$ cat src/rtl/irq_gateway_pkg.sv
// Shared configuration for the interrupt gateway: source count, counter width
// and the per-source state encoding.
package config_pkg;
  localparam int PLIC_NUM_SRC = 4;
  localparam int GW_CNTW      = 3;

  typedef enum logic [1:0] {
    IDLE  = 2'd0,
    REQ   = 2'd1,
    INSVC = 2'd2
  } gw_state_e;
endpackage

$ cat src/rtl/irq_gateway_src.sv
// One interrupt source: input synchronizer, rising-edge detect, saturating
// pending-edge counter and the IDLE/REQ/INSVC request state machine.
module irq_gateway_src
  import config_pkg::*;
#(
  parameter int CNTW = GW_CNTW
) (
  input  logic clk,
  input  logic reset,
  input  logic src,
  input  logic edge_mode,
  input  logic claim,
  input  logic complete,
  output logic request,
  output logic overflow
);
  localparam logic [CNTW-1:0] CMAX = '1;

  logic            s1, s2, prev, mode_q;
  logic [CNTW-1:0] cnt, cnt_n;
  logic            ovf_n;
  gw_state_e       st, st_n;
  logic            rise, mode_chg, dec;

  assign rise     = s2 & ~prev;
  assign mode_chg = edge_mode ^ mode_q;
  assign dec      = (st == REQ) & claim;
  assign request  = (st == REQ);

  always_ff @(posedge clk or posedge reset) begin
    if (reset) begin
      s1       <= 1'b0;
      s2       <= 1'b0;
      prev     <= 1'b0;
      mode_q   <= 1'b0;
      cnt      <= '0;
      overflow <= 1'b0;
      st       <= IDLE;
    end else begin
      s1       <= src;
      s2       <= s1;
      prev     <= s2;
      mode_q   <= edge_mode;
      cnt      <= cnt_n;
      overflow <= ovf_n;
      st       <= st_n;
    end
  end

  always_comb begin
    st_n  = st;
    cnt_n = cnt;
    ovf_n = overflow;
    if (mode_chg) begin
      // Mode switch flushes pending edges and withdraws an unclaimed request.
      cnt_n = '0;
      if (st == REQ) st_n = IDLE;
    end else if (edge_mode) begin
      // A claim frees a slot this cycle, so a coincident edge is never dropped.
      if (rise) begin
        if (cnt != CMAX || dec) cnt_n = cnt_n + 1'b1;
        else                    ovf_n = 1'b1;
      end
      if (dec) cnt_n = cnt_n - 1'b1;
      case (st)
        IDLE:    if (cnt_n != '0) st_n = REQ;
        REQ:     if (claim)       st_n = INSVC;
        INSVC:   if (complete)    st_n = IDLE;
        default:                  st_n = IDLE;
      endcase
    end else begin
      case (st)
        IDLE:    if (s2) st_n = REQ;
        REQ: begin
          if (claim)    st_n = INSVC;
          else if (!s2) st_n = IDLE;
        end
        INSVC:   if (complete) st_n = IDLE;
        default:               st_n = IDLE;
      endcase
    end
  end
endmodule

$ cat src/rtl/irq_gateway.sv
// PLIC interrupt gateway: decodes claim/complete IDs and fans them out to an
// array of per-source gateways.
module irq_gateway
  import config_pkg::*;
#(
  parameter int NSRC = PLIC_NUM_SRC,
  parameter int CNTW = GW_CNTW
) (
  input  logic            clk,
  input  logic            reset,
  input  logic [NSRC-1:0] SrcIn,
  input  logic [NSRC-1:0] EdgeMode,
  input  logic            ClaimValid,
  input  logic [5:0]      ClaimID,
  input  logic            CompleteValid,
  input  logic [5:0]      CompleteID,
  output logic [NSRC-1:0] Request,
  output logic [NSRC-1:0] Overflow
);
  logic [NSRC-1:0] claim_hit, comp_hit;

  // ID 0 and IDs above NSRC match no instance and so fall away naturally.
  for (genvar g = 0; g < NSRC; g++) begin : g_src
    localparam logic [5:0] SRC_ID = 6'(g + 1);

    assign claim_hit[g] = ClaimValid    && (ClaimID    == SRC_ID);
    assign comp_hit[g]  = CompleteValid && (CompleteID == SRC_ID);

    irq_gateway_src #(.CNTW(CNTW)) u_src (
      .clk      (clk),
      .reset    (reset),
      .src      (SrcIn[g]),
      .edge_mode(EdgeMode[g]),
      .claim    (claim_hit[g]),
      .complete (comp_hit[g]),
      .request  (Request[g]),
      .overflow (Overflow[g])
    );
  end
endmodule

$ cat config.mk
export PLATFORM = asap7
export DESIGN_NAME = irq_gateway
export DESIGN_NICKNAME = d
export VERILOG_FILES = /design/src/rtl/irq_gateway_pkg.sv /design/src/rtl/irq_gateway_src.sv /design/src/rtl/irq_gateway.sv
export SDC_FILE = /design/constraint.sdc
export NUM_CORES = 1
export LEC_CHECK = 0
export BUFFER_PORTS_ARGS = -buffer_cell BUFx2_ASAP7_75t_R
export CORE_UTILIZATION = 50
export CORNER = BC
export DETAILED_ROUTE_END_ITERATION = 8
export GPL_TIMING_DRIVEN = 0
export PLACE_DENSITY = 0.8
export SLEW_MARGIN = 20
export SYNTH_ARGS = -nofsm -noshare
export SYNTH_HDL_FRONTEND = slang
export SYNTH_HIERARCHICAL = 1
export SYNTH_MINIMUM_KEEP_SIZE = 0
export SYNTH_SLANG_ARGS = --single-unit
$ cat constraint.sdc
# times in ps, capacitances in fF
create_clock -name clk -period 555 [get_ports clk]
set_input_delay 111 -clock clk [delete_from_list [all_inputs] [get_ports clk]]
set_output_delay 111 -clock clk [all_outputs]
set_load 3 [all_outputs]
# Word-level counts from Yosys, hierarchy flattened
# Index checks and enable logic that the tools add are counted.
[totals]
reg_bits = 40
out_inout_bits = 8
word_cells = 212
[op_classes]
n_addsub = 8
eq_ne = 40
muxes = 80
bitwise_logic = 24
reduce_logical = 32
[op_table]
columns = ["operator", "n"]
rows = [
  ["3-bit 2-to-1 mux", 36],
  ["2-bit 2-to-1 mux", 36],
  ["2-bit one-hot mux with 3 select lines", 8],
  ["4-bit by 2-bit inequality test with 1-bit output (second input constant)", 8],
  ["4-bit by 3-bit inequality test with 1-bit output (second input constant)", 8],
  ["6-bit by 2-bit equality test with 1-bit output (second input constant)", 4],
  ["5-bit AND reduction", 4],
  ["4-bit AND reduction", 4],
  ["3-bit by 1-bit adder with 3-bit output (second input constant)", 4],
  ["6-bit by 1-bit equality test with 1-bit output (second input constant)", 2],
  ["6-bit by 3-bit equality test with 1-bit output (second input constant)", 2],
  ["3-bit inequality test (second input constant)", 4],
  ["1-bit NOT", 12],
  ["3-bit nonzero test", 4],
  ["3-bit by 1-bit subtractor with 3-bit output (second input constant)", 4],
  ["1-bit AND", 8],
  ["2-bit by 1-bit equality test with 1-bit output (second input constant)", 4],
  ["2-bit equality test (second input constant)", 4],
  ["1-bit logical AND", 8],
  ["2-bit zero test", 4],
  ["2-bit by 1-bit inequality test with 1-bit output (second input constant)", 4],
  ["2-bit nonzero test", 4],
  ["1-bit logical OR", 4],
  ["1-bit bitwise XOR", 4],
]

# Longest topological paths before layout
# Gate-level depths: netlist of the first run.
[logic_depth]
word_depth = 17
depth_mapped = 9
mapped_depth_nobuf = 9

# Cells and area by module
# The synthesis of the first run kept the hierarchy.
[modules_own_cells]
columns = ["mod", "instances", "cells_each", "area_each_um2"]
rows = [
  ["irq_gateway_src", 4, 88, 11.562],
  ["irq_gateway", 1, 21, 1.764],
]

# Least setup slack after synthesis of the first run
# OpenSTA, ideal clock, no wires.
[synth_path]
kind = "input port to flip-flop"
startpoint = "input ClaimID[4]"
endpoint = "register g_src[1].u_src.st[1]"
setup_time_ps = 5.6
arrival_time_ps = 286.1
slack_ps = 263.2
cell_stages = 9
path_buffers = 0
path_cell_list = "NOR2x1 AND3x1 AND3x1 INVx1 OA31x2 AO21x1 AO221x2 AO31x2 OA221x2"
[synth_between]
elab_chain_len = 15
elab_cells_between_ends = 21
cone_classes = "1 x add/sub; 4 x eq/ne; 11 x mux; 1 x bitwise; 4 x reduce/logical"
[synth_lines]
columns = ["element", "line_no", "source"]
rows = [
  ["from (decl)", "irq_gateway.sv:14", "input logic [5:0] ClaimID,"],
  ["6-bit by 2-bit equality test with 1-bit output (*)", "irq_gateway.sv:26", "assign claim_hit[g] = ClaimValid && (ClaimID == SRC_ID);"],
  ["1-bit logical AND (*)", "irq_gateway.sv:26", ""],
  ["via claim_hit[1]", "irq_gateway.sv:20", "logic [NSRC-1:0] claim_hit, comp_hit;"],
  ["1-bit AND", "irq_gateway_src.sv:27", "assign dec = (st == REQ) & claim;"],
  ["1-bit logical OR", "irq_gateway_src.sv:61", "if (cnt != CMAX || dec) cnt_n = cnt_n + 1'b1;"],
  ["3-bit 2-to-1 mux", "irq_gateway_src.sv:61", ""],
  ["3-bit 2-to-1 mux", "irq_gateway_src.sv:60", "if (rise) begin"],
  ["3-bit 2-to-1 mux", "irq_gateway_src.sv:58", "end else if (edge_mode) begin"],
  ["3-bit 2-to-1 mux", "irq_gateway_src.sv:54", "if (mode_chg) begin"],
  ["3-bit by 1-bit subtractor with 3-bit output", "irq_gateway_src.sv:64", "if (dec) cnt_n = cnt_n - 1'b1;"],
  ["3-bit 2-to-1 mux", "irq_gateway_src.sv:64", ""],
  ["3-bit 2-to-1 mux", "irq_gateway_src.sv:58", ""],
  ["3-bit 2-to-1 mux", "irq_gateway_src.sv:54", ""],
  ["3-bit nonzero test", "irq_gateway_src.sv:66", "IDLE: if (cnt_n != '0) st_n = REQ;"],
  ["4-bit by 2-bit inequality test with 1-bit output (no line)", "n/a", ""],
  ["5-bit AND reduction (no line)", "n/a", ""],
  ["to (signal assigned)", "irq_gateway_src.sv:46", "st <= st_n;"],
  ["to (decl)", "irq_gateway_src.sv:22", "gw_state_e st, st_n;"],
]
# The timed path passes the listed nets; every way through them passes the cells marked *. The select of a mux whose other input is x is not followed.
# A chain may end at the register's enable or synchronous reset.

# Worst setup path after layout of the first run
[layout_path]
startpoint = "input ClaimID[4]"
endpoint = "register g_src[3].u_src.st[1]"
[layout_between]
elab_chain_len = 15
elab_cells_between_ends = 21
cone_classes = "1 x add/sub; 4 x eq/ne; 11 x mux; 1 x bitwise; 4 x reduce/logical"
[layout_lines]
columns = ["element", "line_no"]
rows = [
  ["6-bit by 3-bit equality test with 1-bit output (*)", "irq_gateway.sv:26"],
  ["1-bit logical AND (*)", "irq_gateway.sv:26"],
  ["via claim_hit[3]", "irq_gateway.sv:20"],
  ["1-bit AND", "irq_gateway_src.sv:27"],
  ["1-bit logical OR", "irq_gateway_src.sv:61"],
  ["3-bit 2-to-1 mux", "irq_gateway_src.sv:61"],
  ["3-bit 2-to-1 mux", "irq_gateway_src.sv:60"],
  ["3-bit 2-to-1 mux", "irq_gateway_src.sv:58"],
  ["3-bit 2-to-1 mux", "irq_gateway_src.sv:54"],
  ["3-bit by 1-bit subtractor with 3-bit output", "irq_gateway_src.sv:64"],
  ["3-bit 2-to-1 mux", "irq_gateway_src.sv:64"],
  ["3-bit 2-to-1 mux", "irq_gateway_src.sv:58"],
  ["3-bit 2-to-1 mux", "irq_gateway_src.sv:54"],
  ["3-bit nonzero test", "irq_gateway_src.sv:66"],
  ["4-bit by 2-bit inequality test with 1-bit output (no line)", "n/a"],
  ["5-bit AND reduction (no line)", "n/a"],
  ["to (signal assigned)", "irq_gateway_src.sv:46"],
  ["to (decl)", "irq_gateway_src.sv:22"],
]
# Marks and branches as above.

==> results by group, run 1 <==
Status
  • Status: finished clean

Clock network
  • CTS tree: built
  • Htree depth: 2
  • Setup Buffers After CTS: 0
  • CTS root buf: BUFx2
  • CTS resizes: 0
  • Hold buffer count at cts: 0
  • Worst-case clock buffer depth: 2
  • CTS Buf Count: 5
  • Clock slew at the register clock pins of the worst setup and hold paths: between 20 and 30 ps
  • Worst skew pair latency: approximately 40 ps
  • Sink Count: 40

Setup path
  • Critical path class: input pin to register
  • Critical Path Start Type: input pin
  • Critical Path Fanout Max: 5
  • Crit path DAT: around 310 ps
  • Worst Setup End Kind: register
  • CP required: between 500 and 600 ps

STA
  • FMAX: 3600 MHz
  • Tightest Pin Transition: between 60 and 70 ps
  • Final Cycle Share: approximately half
  • Final number of setup-violating endpoints: 0
  • Slew headroom: 79.4%
  • RSZ-0062 raised after global routing: no
  • Layout Skew: approximately 3.8 ps
  • Final hold vios: 0
  • Pins Over Slew Limit: 0
  • TNS Setup: 0 ps
  • Final Critical Period: 278 ps

Die
  • FP Rows: 35
  • Starting Density: about 52%
  • Die footprint: about 140 um^2
  • Area of the core: 91.9 um^2
  • Io pins: 32
  • Die Width: 11.8 um
  • Die Y: 11.8 um

Synth
  • Post-synthesis simple-gate area fraction: ~27%
  • Post-Syn Instances: around 370
  • Mapped Avg Cell Area: roughly 0.13 um^2
  • Register area share after synthesis: 31.6%
  • Synth warnings: 36
  • Compound-gate portion of the synthesized area: between 20 and 30%
  • Cell area after synthesis: ~48 um^2
  • Synth Register Bits: 40
  • Netlist cell types: 33
  • Post-synthesis xor/xnor area fraction: 0%
  • Adder-cell share of the synthesized area: 0%
  • Largest family of logic cells by synthesized area: compound AO/OA/AOI/OAI gates

Final layout
  • Antenna cell count: 0
  • Commonest non-fill, non-tap cell in the layout: INVx1
  • Area occupied by multi-input gates: around 27 um^2
  • Synth-to-Final Area Change: 13.7%
  • Fill count: 478
  • Register area: roughly 15 um^2
  • Share of cells above drive strength 1: between 30% and 40%
  • Nets@finish: roughly 470
  • Post-layout util: between 50% and 60%
  • Most frequent cells in the layout: 61 x INVx1, 40 x AND3x1, 40 x DFFASRHQNx1, 40 x TIEHIx1, 37 x BUFx2

Placed design
  • Post-DP HPWL: roughly 700 um
  • Port bufs: 31
  • GP Congestion: approximately 0.58

Routing
  • Via Count: around 3600
  • Post-DR wirelength/cell: 1.72 um
  • ANT nets after route: 0
  • Initial drt markers: 111
  • Post-DR vias/cell: 7.00
  • First-pass detailed-route iteration total: 4
  • Post-route DRC violation count: 0
  • Final wirelength: just under 900 um

Run
  • Max-Cap Viols: 0

Power and ir drop
  • PD cells: 6990 mW/mm^2
  • P_leak: 28.6 nW
  • Max VDD drop: between 0.002 and 0.0025 V

Global route
  • Maximum number of pins on one net before global-route repair: 13
  • First-pass GRT wire length: 1.53 mm
  • Grt ovf: 0
  • Vias in the first global route: approximately 3500
  • Gr usage total: 8.15%

Min path
  • Worst hold path type: register to register
==> registers in the layout, summed over array words and instances (netlist names) <==
signal,count
g_src.u_src/prev,4
g_src.u_src/s1,4
g_src.u_src/s2,4
g_src.u_src/overflow,4
g_src.u_src/st,8
g_src.u_src/cnt,12
g_src.u_src/mode_q,4
==> per-layer routing <==
| metal | routed length, um | track usage [%] | vias up |
|---|---|---|---|
| M7 | 0 | 0 | - |
| M6 | 0 | 0 | 0 |
| M5 | 17 | 1.44 | 0 |
| M4 | 82 | 1.95 | 17 |
| M3 | 453 | 17.1 | 218 |
| M2 | 339 | 19.0 | 1972 |
| M1 | - | - | 1417 |
==> critical path, stage by stage <==
cell     delay (ps)
BUFx2            11
NOR2x1            9
AND3x1           21
AND3x1           27
INVx1            20
OA31x2           22
AO21x1           15
AO221x2          29
AO31x2           20
OA221x2          26
==> report_power, final <==
group | total, W | switching [W] | internal (W) | leakage, nW
logic | 0.000212 | 0.000115 | 0.0000973 | 23.7
registers | 0.000107 | 0.00000967 | 0.0000972 | 4.42
clock network | 0.0000624 | 0.0000385 | 0.0000239 | 0.478
==> synthesized netlist by cell type (all sizes together) <==
master | number | area share [%]
AND3 | 40 | 7.3
AO22 | 8 | 2.2
OAI22 | 8 | 2.4
OR5 | 4 | 0.97
NAND2 | 24 | 4.4
INV | 69 | 7.0
AO21 | 36 | 6.6
OR3 | 12 | 2.2
DFFASRHQN | 40 | 32
AO221 | 4 | 1.3
AO32 | 4 | 0.97
BUF | 16 | 4.4
OA211 | 4 | 0.97
OA221 | 4 | 1.9
AND4 | 5 | 1.1
OR2 | 4 | 0.73
TIEHI | 4 | 0.36
AO33 | 4 | 1.2
OA31 | 4 | 1.8
AND5 | 2 | 0.49
NOR3 | 4 | 1.3
OAI21 | 8 | 1.9
AO31 | 12 | 5.8
AND2 | 16 | 2.9
OR4 | 8 | 1.8
NOR2 | 17 | 3.7
OA21 | 12 | 2.6
==> final timing paths <==
kind,from,end,slack [ps],cells past startpoint
min in group asynchronous,reset,g_src[1].u_src/cnt[1]$_DFFE_PP0P_,85,2
max,ClaimID[4],g_src[3].u_src/st[1]$_DFFE_PP0P_,277,10
max in group asynchronous,reset,g_src[2].u_src/st[1]$_DFFE_PP0P_,453,2
min,g_src[1].u_src/s1$_DFF_PP0_,g_src[1].u_src/s2$_DFF_PP0_,30,1
max reg2reg,g_src[2].u_src/st[0]$_DFFE_PP0P_,g_src[2].u_src/st[1]$_DFFE_PP0P_,353,8
min reg2reg,g_src[1].u_src/s1$_DFF_PP0_,g_src[1].u_src/s2$_DFF_PP0_,30,1
==> area by class of cell <==
type	count	area share (%)
tap	70	3.74
sequential	40	27.8
multi-input combinational	244	49.8
tie	40	3.21
clock inverter	1	0.160
inverter	69	6.17
clock buffer	7	1.12
timing repair buffer	31	4.14
buffer	16	3.85
==> metrics by stage <==
| step | instances | setup slack (ps) | instance area, um^2 | hold slack [ps] | power, W |
|---|---|---|---|---|---|
| after detailed placement | 510 | 236 | 53.9 | 31.4 | 0.000320 |
| after CTS | 518 | 278 | 54.6 | 29.7 | 0.000380 |
| after global routing | 518 | 274 | 54.6 | 31.5 | 0.000393 |
| final | 518 | 277 | 54.6 | 29.6 | 0.000382 |
| after global placement | 510 | 237 | 53.9 | 31.0 | 0.000317 |
| after floorplan | 409 | 263 | 49.6 | 30.8 | 0.000296 |
==> kinds of logic (layout without fill, tap and decap cells) <==
kind of cell / after synthesis / after routing
DFF: 40 / 40
and+or+nand+nor: 136 / 136
other: 4 / 40
AOI/OAI and AO/OA: 108 / 108
buffers and inverters: 85 / 124
Note: power is estimated with default switching activity, not from simulation.
==> inputs of run 2 (changes only) <==
- ABC_AREA: unset -> 1
- PLACE_DENSITY: 0.8 -> 0.79
- clock period: 555 -> 287 ps (I/O delays scaled with it)
==> run 2 against run 1 <==
  * Combinational power increased by 49%
  * First-iteration DRC count decreased by 48%
  * Register-to-register slack lost 290 ps
  * Critical path type unchanged
  * Total power grew 73%
  * Sequential share of layout area down 2.9 points
  * Clock-buffer cell count did not move
  * Setup slack got worse by 220 ps
  * Critical endpoint is now g_src[1].u_src/st[0]$_DFFE_PP0P_
  * Wire length is 1.5% lower
  * Sequential cell count stayed put
==> results by group, run 2 <==
Global route
  • First-pass GRT wire length: 1.50 mm (-2.0%)
  • Vias in the first global route: 3465 (+0.20%)
  • Maximum number of pins on one net before global-route repair: 12 (-1)
  • Gr usage total: 7.43% (-0.72 points)
  • Grt ovf: 0 (unchanged)

Synth
  • Async set-reset flop share out of synthesis: 100% (unchanged)
  • Yosys top cell by area: DFFASRHQNx1
  • Register area share after synthesis: 28.0% (-3.6 points)
  • Cell area after synthesis: 54.2 um^2 (+13%)
  • Netlist cell types: 24 (-27%)
  • Post-synth top area share: 28.0% (-3.6 points)
  • Post-Syn Instances: 437 (+17%)
  • Mapped Avg Cell Area: 0.124 um^2 (-3.7%)
  • Dominant synthesized flop cell: DFFASRHQNx1
  • Most common cell in the synthesized netlist: NAND2x1
  • Synth Register Bits: 40 (unchanged)
  • Synth area leaders: DFFASRHQNx1 28%, NAND2x1 14%, NOR2x2 7.8%
  • Synth warnings: 36 (unchanged)
  • Synth top cells by count: 85 x NAND2x1, 62 x INVx1, 40 x DFFASRHQNx1

Die
  • Area of the core: 106 um^2 (+16%)
  • Die footprint: 154 um^2 (+11%)
  • Die Width: 12.4 um (+5.2%)
  • Die Y: 12.4 um (+5.2%)
  • FP Rows: 38 (+8.6%)
  • Io pins: 32 (unchanged)
  • Starting Density: 50.9% (-1.3 points)

Clock network
  • Clock slew at the register clock pins of the worst setup and hold paths: 26 ps (-3 ps)
  • Hold buffer count at cts: 0 (unchanged)
  • CTS Buf Count: 5 (unchanged)
  • CTS tree: built
  • Htree depth: 2 (unchanged)
  • Worst skew pair latency: 40 ps (about the same)
  • CTS root buf: BUFx2
  • CTS resizes: 0 (unchanged)
  • Setup Buffers After CTS: 0 (unchanged)
  • Worst-case clock buffer depth: 2 (unchanged)
  • Sink Count: 40 (unchanged)

Routing
  • Wire length on M2: 346 um (+2.1%)
  • M3 wire length: 460 um (+1.5%)
  • Post-route DRC violation count: 0 (unchanged)
  • Initial drt markers: 58 (-48%)
  • ANT nets after route: 0 (unchanged)
  • Post-DR vias/cell: 6.02 (-14%)
  • Post-DR wirelength/cell: 1.50 um (-13%)
  • Via Count: 3534 (-2.5%)
  • First-pass detailed-route iteration total: 2 (-2)
  • Final wirelength: 880 um (-1.5%)
  • Routed wl M4: 61 um (-26%)

Power and ir drop
  • Reg power frac: 33.2% (+5.2 points)
  • Switching share of total power: 47.9% (+5.1 points)
  • Pint: 0.000343 W (+57%)
  • Net Switching: 0.000316 W (+93%)
  • Max VDD drop: 0.00299 V (+48%)
  • Comb pwr share: 48.0% (-7.7 points)
  • Clk network pwr share: 18.8% (+2.5 points)
  • P_leak: 33.1 nW (+16%)
  • PD cells: 10800 mW/mm^2 (+55%)
  • Pwr Total: 0.000659 W (+73%)

Final layout
  • Share of cells above drive strength 1: 25.8% (-4.7 points)
  • Biggest regs: g_src.u_src/cnt x12, g_src.u_src/st x8
  • Most frequent cells in the layout: 85 x NAND2x1, 62 x INVx1, 40 x DFFASRHQNx1, 40 x TIEHIx1, 36 x BUFx2
  • Max reg flops: 12 (unchanged)
  • Nets@finish: 535 (+14%)
  • Post-layout util: 57.3% (-2.1 points)
  • Antenna cell count: 0 (unchanged)
  • Top reg by flops: g_src.u_src/cnt
  • Commonest non-fill, non-tap cell in the layout: NAND2x1
  • Synth-to-Final Area Change: 12.5%

Min path
  • Hold Path Origin: SrcIn[3]
  • Worst hold path type: input pin to register

STA
  • Final Critical Period: 234 ps
  • TNS Setup: 0 ps (unchanged)
  • RSZ-0062 raised after global routing: no
  • Layout Skew: 3.21 ps (-0.570 ps)
  • Tightest Pin Transition: 66.3 ps (+0.353 ps)
  • FMAX: 4280 MHz
  • Final Cycle Share: between 80% and 90%
  • Slew headroom: 79.3% (-0.11 points)
  • Final number of setup-violating endpoints: 0 (unchanged)
  • Pins Over Slew Limit: 0 (unchanged)
  • Fin Hold WS: 13.5 ps (-16.0 ps)
  • Final hold vios: 0 (unchanged)

Setup path
  • Critical path class: input pin to register
  • Crit path DAT: 260 ps (-54 ps)
  • Worst Setup End Kind: register
  • Cell mode on critical path: NAND2x1
  • CP max stage cell: INVx1
  • Reg2reg start: g_src[0].u_src/st[0]$_DFFE_PP0P_
  • Critical Path Fanout Max: 4 (-1)
  • Critical Path Start Type: input pin
  • Worst Setup SP: ClaimValid
  • Crit path largest cell delay: 23 ps (-6 ps)
  • Top delay family on crit path: simple AND/OR/NAND/NOR gates
  • CP required: 313 ps (-279 ps)
  • CP Cell Sequence: BUFx2 > AND2x4 > NAND2x2 > NOR2x1 > INVx1 > NOR2x2 > OAI21x1 > NOR2x2 > INVx4 > NAND2x1 > NOR2x1 > AOI21x1 > NAND2x1 > NAND2x1
  • CP bufs+invs: 3 (+1)

Status
  • Status: finished clean

Placed design
  • Port bufs: 31 (unchanged)
  • Post-DP HPWL: 752 um (+6.8%)
  • GP Congestion: 0.561 (-4.1%)

Run
  • Max-Cap Viols: 0 (unchanged)
==> run 2: power by group through the flow <==
stage / logic (W) / registers [W] / clock network, W
final: 0.000316 / 0.000219 / 0.000124
after floorplan: 0.000274 / 0.000220 / 0
after global routing: 0.000331 / 0.000221 / 0.000132
after CTS: 0.000318 / 0.000219 / 0.000127
after global placement: 0.000314 / 0.000223 / 0
after detailed placement: 0.000317 / 0.000223 / 0
==> run 2: area by class of cell <==
cell class	count	area, um^2
Tie cell	40	1.75
Timing Repair Buffer	31	2.26
Inverter	93	4.93
Buffer	4	0.583
Clock buffer	7	0.714
Multi-Input combinational cell	296	33.3
Tap cell	76	2.22
Sequential cell	40	15.2
Fill cell	570	45.4
==> run 2: metal layers <==
metal  global-route usage [%]  share of wire (%)  vias up
M5                       1.39                1.4        0
M6                          0                  0        0
M4                       2.45                6.9       14
M7                          0                  0        -
M3                       16.0                 52      112
M1                          -                  -     1453
M2                       16.2                 39     1955
==> run 2: path summary, 6_finish.rpt <==
kind / slack [ps] / cells after the start / endpoint
max reg2reg: 66 / 11 / g_src[0].u_src/st[1]$_DFFE_PP0P_
min reg2reg: 29 / 1 / g_src[0].u_src/s2$_DFF_PP0_
max in group asynchronous: 238 / 2 / g_src[1].u_src/cnt[1]$_DFFE_PP0P_
min in group asynchronous: 32 / 2 / g_src[3].u_src/cnt[2]$_DFFE_PP0P_
max: 53 / 14 / g_src[1].u_src/st[0]$_DFFE_PP0P_
min: 14 / 1 / g_src[3].u_src/s1$_DFF_PP0_
==> run 2: kinds of logic (layout without fill, tap and decap cells) <==
| kind of cell | after synthesis | after routing | share of synthesized area, % |
|---|---|---|---|
| compound gates | 88 | 88 | 19.0 |
| other cells | 4 | 40 | 0.323 |
| flops | 40 | 40 | 28.0 |
| simple gates | 200 | 200 | 40.0 |
| buf+inv | 97 | 135 | 10.2 |
| xor+xnor | 8 | 8 | 2.48 |
==> run 2: worst reg2reg max path, stage by stage, from the launching register on <==
cell and delay (ps):
DFFASRHQNx1 64, INVx3 15, NAND2x2 12, NOR2x2 12, OAI21x1 21, NOR2x2 19
INVx4 8, NAND2x1 12, NOR2x1 11, AOI21x1 14, NAND2x1 9, NAND2x1 10
==> run 2: through the flow <==
step                worst slack, ps  instance area (um^2)  cells
finish                         53.2                  61.0    587
floorplan                      51.2                  55.8    473
global placement               18.7                  60.2    580
CTS                            57.1                  61.0    587
detailed placement             15.2                  60.2    580
global route                   48.1                  61.0    587
